--- config.mk ---
export PLATFORM = ihp-sg13g2
export DESIGN_NAME = xif_offload_ctrl
export DESIGN_NICKNAME = d
export VERILOG_FILES = /design/src/rtl/xif_offload_pkg.sv /design/src/rtl/xif_timeout_counter.sv /design/src/rtl/xif_offload_ctrl.sv
export SDC_FILE = /design/constraint.sdc
export NUM_CORES = 1
export LEC_CHECK = 0
export BUFFER_PORTS_ARGS = -buffer_cell sg13g2_buf_2
export CORE_UTILIZATION = 54
export CTS_CLUSTER_SIZE = 7
export DETAILED_ROUTE_END_ITERATION = 6
export GPL_ROUTABILITY_DRIVEN = 0
export GPL_TIMING_DRIVEN = 0
export PLACE_DENSITY = 0.87
export SETUP_SLACK_MARGIN = 0.2
export SYNTH_ARGS = -nofsm -noshare
export SYNTH_HDL_FRONTEND = slang
export SYNTH_HIERARCHICAL = 1
export SYNTH_SLANG_ARGS = --single-unit
--- constraint.sdc ---
create_clock -name clk_i -period 2.5 [get_ports clk_i]
set_input_delay 0.25 -clock clk_i [delete_from_list [all_inputs] [get_ports clk_i]]
set_output_delay 0.25 -clock clk_i [all_outputs]
set_load 0.05 [all_outputs]
--- src/rtl/xif_offload_pkg.sv ---
// rtl/xif_offload_pkg.sv - shared types and defaults for the CV-X-IF offload controller
package xif_offload_pkg;

    localparam int TIMEOUT_CYCLES_DEF = 256;
    localparam int XLEN_DEF           = 32;
    localparam int X_ID_WIDTH_DEF     = 4;

    typedef enum logic [3:0] {
        S_IDLE   = 4'b0001,
        S_ISSUE  = 4'b0010,
        S_COMMIT = 4'b0100,
        S_RESULT = 4'b1000
    } state_t;

    typedef struct packed {
        logic [31:0]               instr;
        logic [XLEN_DEF-1:0]       rs1;
        logic [XLEN_DEF-1:0]       rs2;
        logic [X_ID_WIDTH_DEF-1:0] id;
        logic                      wb;
    } req_t;

endpackage

--- src/rtl/xif_timeout_counter.sv ---
// rtl/xif_timeout_counter.sv - result-wait counter with clear, enable and terminal count
module xif_timeout_counter #(
    parameter int LIMIT = 256
) (
    input  logic clk,
    input  logic rst,
    input  logic clr,
    input  logic en,
    output logic tc
);

    localparam int W = (LIMIT > 1) ? $clog2(LIMIT) : 1;

    logic [W-1:0] count;

    always_ff @(posedge clk) begin
        if (rst || clr) begin
            count <= '0;
        end else if (en) begin
            count <= count + 1'b1;
        end
    end

    assign tc = (count == W'(LIMIT - 1));

endmodule

--- src/rtl/xif_offload_ctrl.sv ---
// rtl/xif_offload_ctrl.sv - single-outstanding CV-X-IF initiator: issue, commit, result, writeback
module xif_offload_ctrl
    import xif_offload_pkg::*;
#(
    parameter int X_ID_WIDTH     = X_ID_WIDTH_DEF,
    parameter int XLEN           = XLEN_DEF,
    parameter int TIMEOUT_CYCLES = TIMEOUT_CYCLES_DEF
) (
    input  logic                  clk_i,
    input  logic                  rst_i,
    input  logic                  req_valid_i,
    output logic                  req_ready_o,
    input  logic [31:0]           req_instr_i,
    input  logic [XLEN-1:0]       req_rs1_i,
    input  logic [XLEN-1:0]       req_rs2_i,
    input  logic [X_ID_WIDTH-1:0] req_id_i,
    input  logic                  kill_i,
    output logic                  issue_valid_o,
    input  logic                  issue_ready_i,
    output logic [31:0]           issue_instr_o,
    output logic [XLEN-1:0]       issue_rs0_o,
    output logic [XLEN-1:0]       issue_rs1_o,
    output logic [X_ID_WIDTH-1:0] issue_id_o,
    input  logic                  issue_accept_i,
    input  logic                  issue_writeback_i,
    output logic                  commit_valid_o,
    output logic [X_ID_WIDTH-1:0] commit_id_o,
    output logic                  commit_kill_o,
    input  logic                  result_valid_i,
    output logic                  result_ready_o,
    input  logic [X_ID_WIDTH-1:0] result_id_i,
    input  logic [XLEN-1:0]       result_data_i,
    input  logic [4:0]            result_rd_i,
    input  logic                  result_we_i,
    input  logic                  result_exc_i,
    output logic                  wb_valid_o,
    output logic [4:0]            wb_rd_o,
    output logic [XLEN-1:0]       wb_data_o,
    output logic                  illegal_o,
    output logic                  exc_o,
    output logic                  id_err_o,
    output logic                  timeout_o,
    output logic                  busy_o
);

    state_t state, state_next;
    req_t   req;
    logic   kill_pend;
    logic   id_match, res_hit, killed;
    logic   cnt_clr, cnt_en, cnt_tc;

    assign id_match = (result_id_i == X_ID_WIDTH'(req.id));
    assign res_hit  = (state == S_RESULT) && result_valid_i && id_match;
    assign killed   = kill_pend || kill_i;

    always_comb begin
        state_next = state;
        unique case (state)
            S_IDLE:   if (req_valid_i) state_next = S_ISSUE;
            S_ISSUE:  if (issue_ready_i) state_next = issue_accept_i ? S_COMMIT : S_IDLE;
            S_COMMIT: state_next = killed ? S_IDLE : S_RESULT;
            S_RESULT: if (res_hit || cnt_tc) state_next = S_IDLE;
            default:  state_next = S_IDLE;
        endcase
    end

    assign req_ready_o    = (state == S_IDLE);
    assign busy_o         = (state != S_IDLE);
    assign issue_valid_o  = (state == S_ISSUE);
    assign commit_valid_o = (state == S_COMMIT);
    assign commit_kill_o  = commit_valid_o && killed;
    assign result_ready_o = (state == S_RESULT);
    assign issue_instr_o  = req.instr;
    assign issue_rs0_o    = XLEN'(req.rs1);
    assign issue_rs1_o    = XLEN'(req.rs2);
    assign issue_id_o     = X_ID_WIDTH'(req.id);
    assign commit_id_o    = X_ID_WIDTH'(req.id);

    // A mismatching beat still counts toward the timeout; only a matching result stops it.
    assign cnt_clr = (state == S_COMMIT);
    assign cnt_en  = (state == S_RESULT) && !res_hit;

    xif_timeout_counter #(
        .LIMIT(TIMEOUT_CYCLES)
    ) u_timeout (
        .clk(clk_i),
        .rst(rst_i),
        .clr(cnt_clr),
        .en (cnt_en),
        .tc (cnt_tc)
    );

    always_ff @(posedge clk_i) begin
        if (rst_i) begin
            state      <= S_IDLE;
            req        <= '0;
            kill_pend  <= 1'b0;
            wb_valid_o <= 1'b0;
            wb_rd_o    <= '0;
            wb_data_o  <= '0;
            illegal_o  <= 1'b0;
            exc_o      <= 1'b0;
            id_err_o   <= 1'b0;
            timeout_o  <= 1'b0;
        end else begin
            state      <= state_next;
            wb_valid_o <= 1'b0;
            illegal_o  <= 1'b0;
            exc_o      <= 1'b0;
            id_err_o   <= 1'b0;
            timeout_o  <= (state == S_RESULT) && cnt_tc && !res_hit;
            unique case (state)
                S_IDLE: begin
                    if (req_valid_i) begin
                        req.instr <= req_instr_i;
                        req.rs1   <= XLEN_DEF'(req_rs1_i);
                        req.rs2   <= XLEN_DEF'(req_rs2_i);
                        req.id    <= X_ID_WIDTH_DEF'(req_id_i);
                        req.wb    <= 1'b0;
                        kill_pend <= 1'b0;
                    end
                end
                S_ISSUE: begin
                    kill_pend <= killed;
                    if (issue_ready_i) begin
                        illegal_o <= !issue_accept_i;
                        req.wb    <= issue_writeback_i;
                    end
                end
                S_RESULT: begin
                    if (result_valid_i) begin
                        if (!id_match) begin
                            id_err_o <= 1'b1;
                        end else if (result_exc_i) begin
                            exc_o <= 1'b1;
                        end else if (result_we_i && req.wb && (result_rd_i != 5'd0)) begin
                            wb_valid_o <= 1'b1;
                            wb_rd_o    <= result_rd_i;
                            wb_data_o  <= result_data_i;
                        end
                    end
                end
                default: ;
            endcase
        end
    end

endmodule

==> results of run 1 <==
==> where the power goes <==
group	internal (µW)	total, µW	switching [µW]
clock	1900	2750	845
combinational	348	1050	705
sequential	3610	3670	60.0
==> worst max path at each step <==
| stage | from | to | slack, ns |
|---|---|---|---|
| floorplan | state[0] | state[0] | 0.59 |
| global placement | result_id_i[3] | u_timeout/count[7] | 1.07 |
| detailed placement | result_id_i[1] | wb_data_o[15] | 0.61 |
| CTS | commit_id_o[1] | wb_data_o[10] | 0.66 |
| global route | commit_id_o[1] | wb_rd_o[0] | 0.54 |
| finish | commit_id_o[1] | wb_data_o[10] | 0.64 |
==> layout by cell type, fill, tap and decap left out, types with 7 or more instances in the layout <==
cell      synthesis  layout
buf_16            0      16
nand2_2          19      19
buf_8             6      39
buf_2            20     322
inv_1             7      11
nor2_1           20      20
a21oi_1         143     143
tiehi             2     156
nand2_1         262     262
nand2b_1          7       7
buf_1           126     172
dfrbpq_1        156     156
xor2_1            7       7
==> logic make-up (layout without fill, tap and decap cells) <==
family | Yosys count | in the layout | synth area share (%)
XOR/XNOR | 8 | 8 | 0.883
flip-flops | 156 | 156 | 58.1
multiplexers | 2 | 2 | 0.276
AO/OA/AOI/OAI | 150 | 150 | 10.4
AND/OR/NAND/NOR | 340 | 340 | 20.3
buffers and inverters | 160 | 561 | 9.82
other | 2 | 156 | 0.110
==> registers in the layout (all words and copies together) (netlist names), 4 cells and up <==
signal,cells
issue_rs1_o,32
issue_instr_o,32
state,4
wb_data_o,32
commit_id_o,4
wb_rd_o,5
issue_rs0_o,32
u_timeout/count,8
==> metrics by stage <==
| step | instance area [µm²] | worst slack [ns] | hold slack [ns] | power, µW |
|---|---|---|---|---|
| floorplan | 14300 | 0.592 | 0.276 | 4340 |
| global route | 18900 | 0.540 | 0.0124 | 7690 |
| detailed placement | 17300 | 0.611 | 0.285 | 4730 |
| global placement | 17000 | 1.07 | 0.284 | 4670 |
| finish | 18900 | 0.638 | 0.0495 | 7470 |
| CTS | 18900 | 0.656 | 0.0235 | 7480 |
==> critical path: stages, from the launching register on <==
cell and delay, ns:
dfrbpq_1 0.22, xor2_1 0.13, nor4_2 0.31, and4_1 0.25
buf_8 0.09, buf_1 0.21, buf_8 0.14, buf_1 0.17
nand2_1 0.11, a21oi_1 0.10
==> per-layer routing <==
| layer | GRT usage, % | vias to the layer above | wire [µm] |
|---|---|---|---|
| Metal1 | - | 3607 | - |
| Metal2 | 35.5 | 3219 | 20400 |
| Metal3 | 17.7 | 201 | 13800 |
| Metal4 | 0.489 | 5 | 1570 |
| Metal5 | 0 | - | 33 |
==> final cells by class <==
type                    count  area (µm²)
flip-flops and latches    156        7640
fillers                   925        4650
multi-input cells         500        4200
repair buffers            348        3070
clock buffers              49        1500
plain buffers             153        1250
tie cells                 156        1130
inverters                   7        38.1
clock inverters             4        21.8
==> flow_summary.json, run 1 <==
{
  "status": "finished, violations left",
  "failed_checks": "fanout limit",
  "cts_resized": 0,
  "numCtsBuffers": 49,
  "drive_gt1_share_pct": 29.3,
  "drc_errors": 0,
  "drt_iter0_drc": 454,
  "r2r_cells": 9,
  "reg2reg_to": "wb_data_o[10]",
  "skew_ns": 0.00525,
  "r2r_start": "commit_id_o[1]",
  "synth_area_leaders": "dfrbpq_1, nand2_1, a21oi_1",
  "drv_cap": 0,
  "required_ns": 2.73,
  "yosys.area.top_type": "dfrbpq_1",
  "relSlewSlack_pct": 79.9,
  "wire_per_inst_um": 26.0,
  "drt_wl_total_um": 35800,
  "grt_pass1_wl_um": 52500,
  "antenna_found_initial": 0,
  "yosys_register_bits": 156,
  "tap_cells": 0,
  "grt_usage_pct": 12.9,
  "irDropWorstVdd_mv": 5.63,
  "finalSetupViolations": 0,
  "endpoint_kind": "flip-flop",
  "dr_total_vias": 7032,
  "dpl.cell_count": 1320,
  "h-tree-depth": 5,
  "firstDrtPassIters": 6,
  "arrival_ns": 2.09,
  "cellPowerDensity_mw_per_mm2": 396,
  "yosys-top-cells-count": "nand2_1, dfrbpq_1, a21oi_1",
  "syn_area_mm2": 0.0131,
  "cts_sinks": 156,
  "instances_no_fill": 1373,
  "ant_nets": 0,
  "cts_setup_buffers": 0,
  "ctsHoldBuffers": 0,
  "grt_pass1_vias": 7140,
  "area_delta_synth_final_pct": 43.5,
  "rsz0062_at_grt": "no",
  "design.die.area_mm2": 0.0365,
  "min_to": "issue_rs1_o[21]",
  "synth_cell_types": 34,
  "max_freq_mhz": 537,
  "critPathMaxFanout": 8,
  "antenna_cells": 0,
  "synth.yosys.warnings": 4,
  "clk_latency_ns": 0.37,
  "leakage_uw": 0.437,
  "cp-start-kind": "flip-flop",
  "hp-start": "req_rs2_i[21]",
  "core-area_mm2": 0.0235,
  "grt_max_degree": 17,
  "start_util_pct": 55.9,
  "min_path_cells": 3,
  "cts.path.max_buffers": 3,
  "synth-main-ff-cell": "dfrbpq_1",
  "pin_count": 303,
  "drv_fanout": 1,
  "ff2ff_setup_slack_ns": 0.64,
  "tns_ns": 0,
  "hold_violations": 0,
  "dp_hpwl_um": 28300,
  "cts_tree": "done",
  "max_slew.worst_pin.slew_ns": 0.504,
  "die_w_um": 191,
  "syn_inst": 818,
  "drv_slew": 0,
  "layout.nets": 1522,
  "min_period_ns": 1.86,
  "die_height_um": 191,
  "yosysSeqAreaShare_pct": 58.1,
  "final_util_pct": 80.2,
  "yosysMostFrequentCell": "nand2_1",
  "path_class": "flip-flop to flip-flop",
  "portBuffers": 302,
  "core.rowCount": 40,
  "post-route-period-util_pct": 74.5,
  "overflow": 0,
  "root_buffer": "buf_8",
  "synth_area_per_cell_um2": 16.1,
  "hold_class": "primary input to flip-flop",
  "clk_pin_slew_ns": 0.03,
  "via_per_inst": 5.12,
  "synth_top_area_share_pct": 58.1
}
(Power assumes the default switching activity.)
==> run 2, diff against run 1 <==
--- a/config.mk
+++ b/config.mk
@@ -5,13 +5,14 @@
 export SDC_FILE = /design/constraint.sdc
 export NUM_CORES = 1
 export LEC_CHECK = 0
+export ABC_AREA = 1
 export BUFFER_PORTS_ARGS = -buffer_cell sg13g2_buf_2
-export CORE_UTILIZATION = 54
+export CORE_UTILIZATION = 46
 export CTS_CLUSTER_SIZE = 7
 export DETAILED_ROUTE_END_ITERATION = 6
 export GPL_ROUTABILITY_DRIVEN = 0
 export GPL_TIMING_DRIVEN = 0
-export PLACE_DENSITY = 0.87
+export PLACE_DENSITY = 0.79
 export SETUP_SLACK_MARGIN = 0.2
 export SYNTH_ARGS = -nofsm -noshare
 export SYNTH_HDL_FRONTEND = slang
==> constraint.sdc (replaced) <==
create_clock -name clk_i -period 1.6 [get_ports clk_i]
set_input_delay 0.16 -clock clk_i [delete_from_list [all_inputs] [get_ports clk_i]]
set_output_delay 0.16 -clock clk_i [all_outputs]
set_load 0.05 [all_outputs]
==> flow_summary.json, run 2 <==
{
  "crit_path_top_delay_cell": "dfrbpq_2",
  "synth_area_leaders": "dfrbpq_1, a21oi_1, o21ai_1",
  "synth_xor_area_share_pct": 0.440,
  "synthSimpleGateAreaFrac_pct": 4.77,
  "final_common_cell": "buf_2",
  "overflow": 0,
  "instances_no_fill": 1526,
  "drv_cap": 0,
  "tap_cells": 0,
  "drt_iter0_drc": 779,
  "portBuffers": 302,
  "hp-start": "result_data_i[25]",
  "ff2ff_setup_slack_ns": 0.21,
  "r2r_cells": 10,
  "dr_total_vias": 8295,
  "h-tree-depth": 5,
  "min_to": "wb_data_o[25]",
  "drc_errors": 0,
  "drive_gt1_share_pct": 28.4,
  "hold_class": "primary input to flip-flop",
  "yosys-top-cells-count": "inv_1, dfrbpq_1, a21oi_1",
  "skew_ns": 0.00998,
  "synth_comb_area_leader": "compound AO/OA/AOI/OAI gates",
  "dp_hpwl_um": 27300,
  "drv_fanout": 1,
  "fillerInstances": 1051,
  "finalSetupViolations": 0,
  "area_delta_synth_final_pct": 61.5,
  "max_freq_mhz": 721,
  "clk_pin_slew_ns": 0.03,
  "required_ns": 1.83,
  "grt_pass1_wl_um": 63400,
  "design.die.area_mm2": 0.0418,
  "final-seq-area_mm2": 0.00765,
  "syn_area_mm2": 0.0132,
  "yosysSeqAreaShare_pct": 57.9,
  "pin_count": 303,
  "antenna_found_initial": 0,
  "synth_compound_area_share_pct": 19.6,
  "status": "finished, violations left",
  "post-route-period-util_pct": 86.7,
  "root_buffer": "buf_8",
  "layout.nets": 1675,
  "max_slew.worst_pin.slew_ns": 0.265,
  "dp_slack_ns": -0.245,
  "grt_pass1_vias": 8240,
  "yosys_register_bits": 156,
  "core-area_mm2": 0.0281,
  "firstDrtPassIters": 5,
  "die_w_um": 204,
  "hold_violations": 0,
  "min_path_cells": 3,
  "min_period_ns": 1.39,
  "final_util_pct": 75.8,
  "synth_area_per_cell_um2": 15.9,
  "mostFrequentLayoutCells": "buf_2, inv_1, tiehi",
  "r2r_start": "commit_id_o[0]",
  "start_util_pct": 47.0,
  "synth-main-ff-cell": "dfrbpq_1",
  "ant_nets": 0,
  "irDropWorstVdd_mv": 9.03,
  "synth_mux_area_share_pct": 0,
  "drv_slew": 0,
  "yosys.area.top_type": "dfrbpq_1",
  "grt_max_degree": 17,
  "rsz0062_at_grt": "yes",
  "cellPowerDensity_mw_per_mm2": 559,
  "worstPathCellList": "xnor2_1 -> nand2_2 -> nor2_2 -> nand3_1 -> buf_4 -> buf_16 -> buf_16 -> buf_4 -> buf_2 -> a21oi_1",
  "hold_ws_ns": 0.0114,
  "crit_family": "buffers and inverters",
  "critPathMaxFanout": 8,
  "drt_wl_total_um": 43900,
  "cts.path.max_buffers": 3,
  "crit_buf_inv": 5,
  "setup_ws_ns": 0.213,
  "via_per_inst": 5.44,
  "core.rowCount": 44,
  "endpoint_kind": "flip-flop",
  "wire_per_inst_um": 28.8,
  "syn_inst": 829,
  "reg2reg_to": "wb_data_o[12]",
  "multi_input_area_mm2": 0.00330,
  "cts_sinks": 156,
  "arrival_ns": 1.61,
  "grt_usage_pct": 13.6,
  "failed_checks": "fanout limit",
  "synth_top_area_share_pct": 57.9,
  "clk_latency_ns": 0.37,
  "relSlewSlack_pct": 89.4,
  "synth_cell_types": 24,
  "synth.yosys.warnings": 4,
  "cts_tree": "done",
  "yosysMostFrequentCell": "inv_1",
  "dpl.cell_count": 1330,
  "leakage_uw": 0.647,
  "cp-start-kind": "flip-flop",
  "path_class": "flip-flop to flip-flop",
  "cpPeakStageDelay_ns": 0.20,
  "die_height_um": 204,
  "antenna_cells": 0,
  "numCtsBuffers": 49
}
==> run 2: worst max path at each step <==
stage / startpoint / endpoint / slack (ns) / cells after the start
after floorplan: state[0] / u_timeout/count[7] / 0.37 / 10
after global placement: rst_i / commit_id_o[2] / 0.35 / 7
after detailed placement: state[2] / issue_instr_o[14] / -0.24 / 10
after CTS: state[0] / issue_rs0_o[29] / 0.20 / 9
after global routing: commit_id_o[3] / u_timeout/count[7] / 0.16 / 13
final: commit_id_o[0] / wb_data_o[12] / 0.21 / 10
==> run 2: layout make-up <==
class                      count  share of cell area [%]
multi-input combinational    361                    15.5
clock buffer                  49                    7.06
sequential                   156                    35.9
inverter                     158                    4.05
timing repair buffer         490                    25.4
tie                          156                    5.31
clock inverter                 4                   0.102
buffer                       152                    6.67
==> run 2: worst min-delay path, cell delays in order <==
cell     delay [ns]
buf_2          0.06
o21ai_1        0.09
a21oi_1        0.04
==> run 2: kinds of logic after synthesis <==
kind of cell	after synthesis
xor gates and xnor gates	4
AOI/OAI and AO/OA	285
and+or+nand+nor	72
buffers and inverters	310
DFF	156
other	2
==> run 2: per-stage QoR <==
stage	setup TNS (ns)	cell area, µm²	power (µW)
2_1_floorplan	0	14300	6720
3_3_place_gp	0	17100	7210
3_5_place_dp	-12.97	17400	7280
4_1_cts	0	21100	11800
5_1_grt	0	21300	12200
6_report	0	21300	11900
==> run 2: metal layers <==
layer | vias to the layer above | share of wire, % | routed length [µm] | global-route usage, %
Metal1 | 3907 | - | - | -
Metal2 | 3874 | 50 | 22100 | 35.4
Metal3 | 507 | 40 | 17700 | 19.0
Metal4 | 7 | 9.2 | 4020 | 2.21
Metal5 | - | 0.17 | 75 | 0
==> run 2: where the power goes <==
| part | switching [µW] | total, µW | internal, µW |
|---|---|---|---|
| registers | 108 | 5740 | 5630 |
| clock network | 1370 | 4340 | 2970 |
| logic | 1110 | 1840 | 725 |
==> run 2: timing repair <==
item	4_1_cts	5_1_grt
endpoints found under the hold margin	127	0
gates resized for setup	27	25
pin swaps	2	15
setup endpoints to repair	121	111
hold buffers	128	0
gates cloned	0	0
setup buffers	2	13
==> run 3, diff against run 2 <==
--- a/config.mk
+++ b/config.mk
@@ -8,6 +8,7 @@
 export ABC_AREA = 1
 export BUFFER_PORTS_ARGS = -buffer_cell sg13g2_buf_2
 export CORE_UTILIZATION = 46
+export CTS_BUF_LIST = sg13g2_buf_16
 export CTS_CLUSTER_SIZE = 7
 export DETAILED_ROUTE_END_ITERATION = 6
 export GPL_ROUTABILITY_DRIVEN = 0
==> flow_summary.json, run 3 (same netlist as run 2, synthesis figures left out) <==
{
  "drv_cap": 0,
  "cellPowerDensity_mw_per_mm2": 666,
  "drv_fanout": 1,
  "r2r_cells": 11,
  "cts_tree": "done",
  "wire_per_inst_um": 25.8,
  "rsz0062_at_grt": "yes",
  "skew_ns": 0.00532,
  "hold_violations": 0,
  "via_per_inst": 5.05,
  "p_int_uw": 10600,
  "leakage_uw": 0.689,
  "grt_usage_pct": 10.9,
  "cts_sinks": 156,
  "setup_ws_ns": 0.230,
  "antenna_cells": 0,
  "start_util_pct": 47.0,
  "hold_class": "primary input to flip-flop",
  "overflow": 0,
  "max_freq_mhz": 730,
  "r2r_start": "state[1]",
  "dp_slack_ns": -0.245,
  "hp-start": "req_rs2_i[17]",
  "grt_max_degree": 17,
  "mostFrequentLayoutCells": "buf_2, inv_1, tiehi",
  "p_sw_share_pct": 20.2,
  "pwr-share-clk_pct": 45.1,
  "cp-start-kind": "flip-flop",
  "power.switching_uw": 2690,
  "firstDrtPassIters": 4,
  "status": "finished, violations left",
  "drc_errors": 0,
  "fillerInstances": 1228,
  "clk_latency_ns": 0.29,
  "h-tree-depth": 5,
  "core-area_mm2": 0.0281,
  "drt_wl_total_um": 36100,
  "area_delta_synth_final_pct": 51.6,
  "irDropWorstVdd_mv": 10.6,
  "grt_pass1_wl_um": 50800,
  "min_period_ns": 1.37,
  "numCtsBuffers": 49,
  "pin_count": 303,
  "path_class": "flip-flop to flip-flop",
  "final_common_cell": "buf_2",
  "core.rowCount": 44,
  "min_to": "issue_rs1_o[17]",
  "dr_total_vias": 7049,
  "instances_no_fill": 1396,
  "endpoint_kind": "flip-flop",
  "relSlewSlack_pct": 90.0,
  "tap_cells": 0,
  "failed_checks": "fanout limit",
  "grt_pass1_vias": 7143,
  "finalSetupViolations": 0,
  "drv_slew": 0,
  "arrival_ns": 1.53,
  "combPwrFrac_pct": 11.8,
  "portBuffers": 302,
  "root_buffer": "buf_16",
  "die_w_um": 204,
  "cts.path.max_buffers": 3,
  "dp_hpwl_um": 27300,
  "dpl.cell_count": 1330,
  "ant_nets": 0,
  "layout.nets": 1545,
  "post-route-period-util_pct": 85.6,
  "clk_pin_slew_ns": 0.02,
  "reg2reg_to": "wb_data_o[16]",
  "drive_gt1_share_pct": 30.9,
  "die_height_um": 204,
  "critPathMaxFanout": 8,
  "design.die.area_mm2": 0.0418,
  "drt_iter0_drc": 323,
  "seqPwrFrac_pct": 43.1,
  "antenna_found_initial": 0,
  "ff2ff_setup_slack_ns": 0.23,
  "min_path_cells": 3,
  "max_slew.worst_pin.slew_ns": 0.251,
  "required_ns": 1.76
}
-- run 3: cell types whose count changed in the layout (fill, tap and decap cells not counted), sizes merged --
cell | previous run | this run
buf | 563 | 560
dlygate4sd3 | 128 | 1
-- run 3: final cells by class --
| class | count | area, µm² | share of cell area [%] |
|---|---|---|---|
| sequential | 156 | 7650 | 38.2 |
| clock buffer | 49 | 2220 | 11.1 |
| inverter | 158 | 862 | 4.31 |
| multi-input combinational | 361 | 3290 | 16.4 |
| timing repair buffer | 360 | 3390 | 17.0 |
| tie | 156 | 1130 | 5.66 |
| buffer | 152 | 1440 | 7.17 |
| clock inverter | 4 | 21.8 | 0.109 |
-- run 3: power groups by stage --
| stage | Sequential (µW) | Combinational (µW) | Clock, µW |
|---|---|---|---|
| after global routing | 5760 | 1680 | 6200 |
| final | 5740 | 1570 | 6010 |
| after detailed placement | 5760 | 1520 | 0 |
| after floorplan | 5730 | 995 | 0 |
| after CTS | 5740 | 1550 | 6020 |
| after global placement | 5760 | 1450 | 0 |
-- run 3: timing repair --
action                                  4_1_cts  5_1_grt
setup buffers                                 4        8
hold endpoints to repair                      1        0
hold buffers                                  1        0
endpoints found under the setup margin      124      107
gates resized for setup                      33       26
pin swaps                                     4        7
-- run 3: through the flow --
step                power [µW]  setup TNS [ns]  instance area, µm²  util [%]  hold slack [ns]
finish                   13300               0               20000      71.2           0.0367
global route             13600               0               20000      71.2          0.00810
CTS                      13300               0               19800      70.3           0.0158
detailed placement        7280          -12.97               17400      61.9            0.279
global placement          7210               0               17100      60.7            0.275
floorplan                 6720               0               14300         -            0.216
-- run 3: worst max path at each step --
stage                         from                 end  cells past startpoint
after global placement       rst_i      commit_id_o[2]                      7
after floorplan           state[0]  u_timeout/count[7]                     10
after CTS                 state[2]   issue_instr_o[14]                      9
after global routing      state[1]       wb_data_o[16]                     11
final                     state[1]       wb_data_o[16]                     11
after detailed placement  state[2]   issue_instr_o[14]                     10
-- run 3: routing by layer --
layer	global-route usage, %	vias to the layer above	routed length (µm)
Metal5	0	-	1
Metal4	0.629	2	1600
Metal3	17.4	231	16000
Metal2	26.4	3164	18500
Metal1	-	3652	-
-- run 3: critical path, stage by stage, from the launching register on --
cell and delay, ns:
dfrbpq_2 0.18, nor2_2 0.06, nand3b_1 0.12, nor2b_2 0.13, nand3_1 0.14, buf_4 0.11
buf_16 0.07, buf_16 0.07, buf_16 0.07, buf_16 0.07, o21ai_1 0.13, a21oi_1 0.07
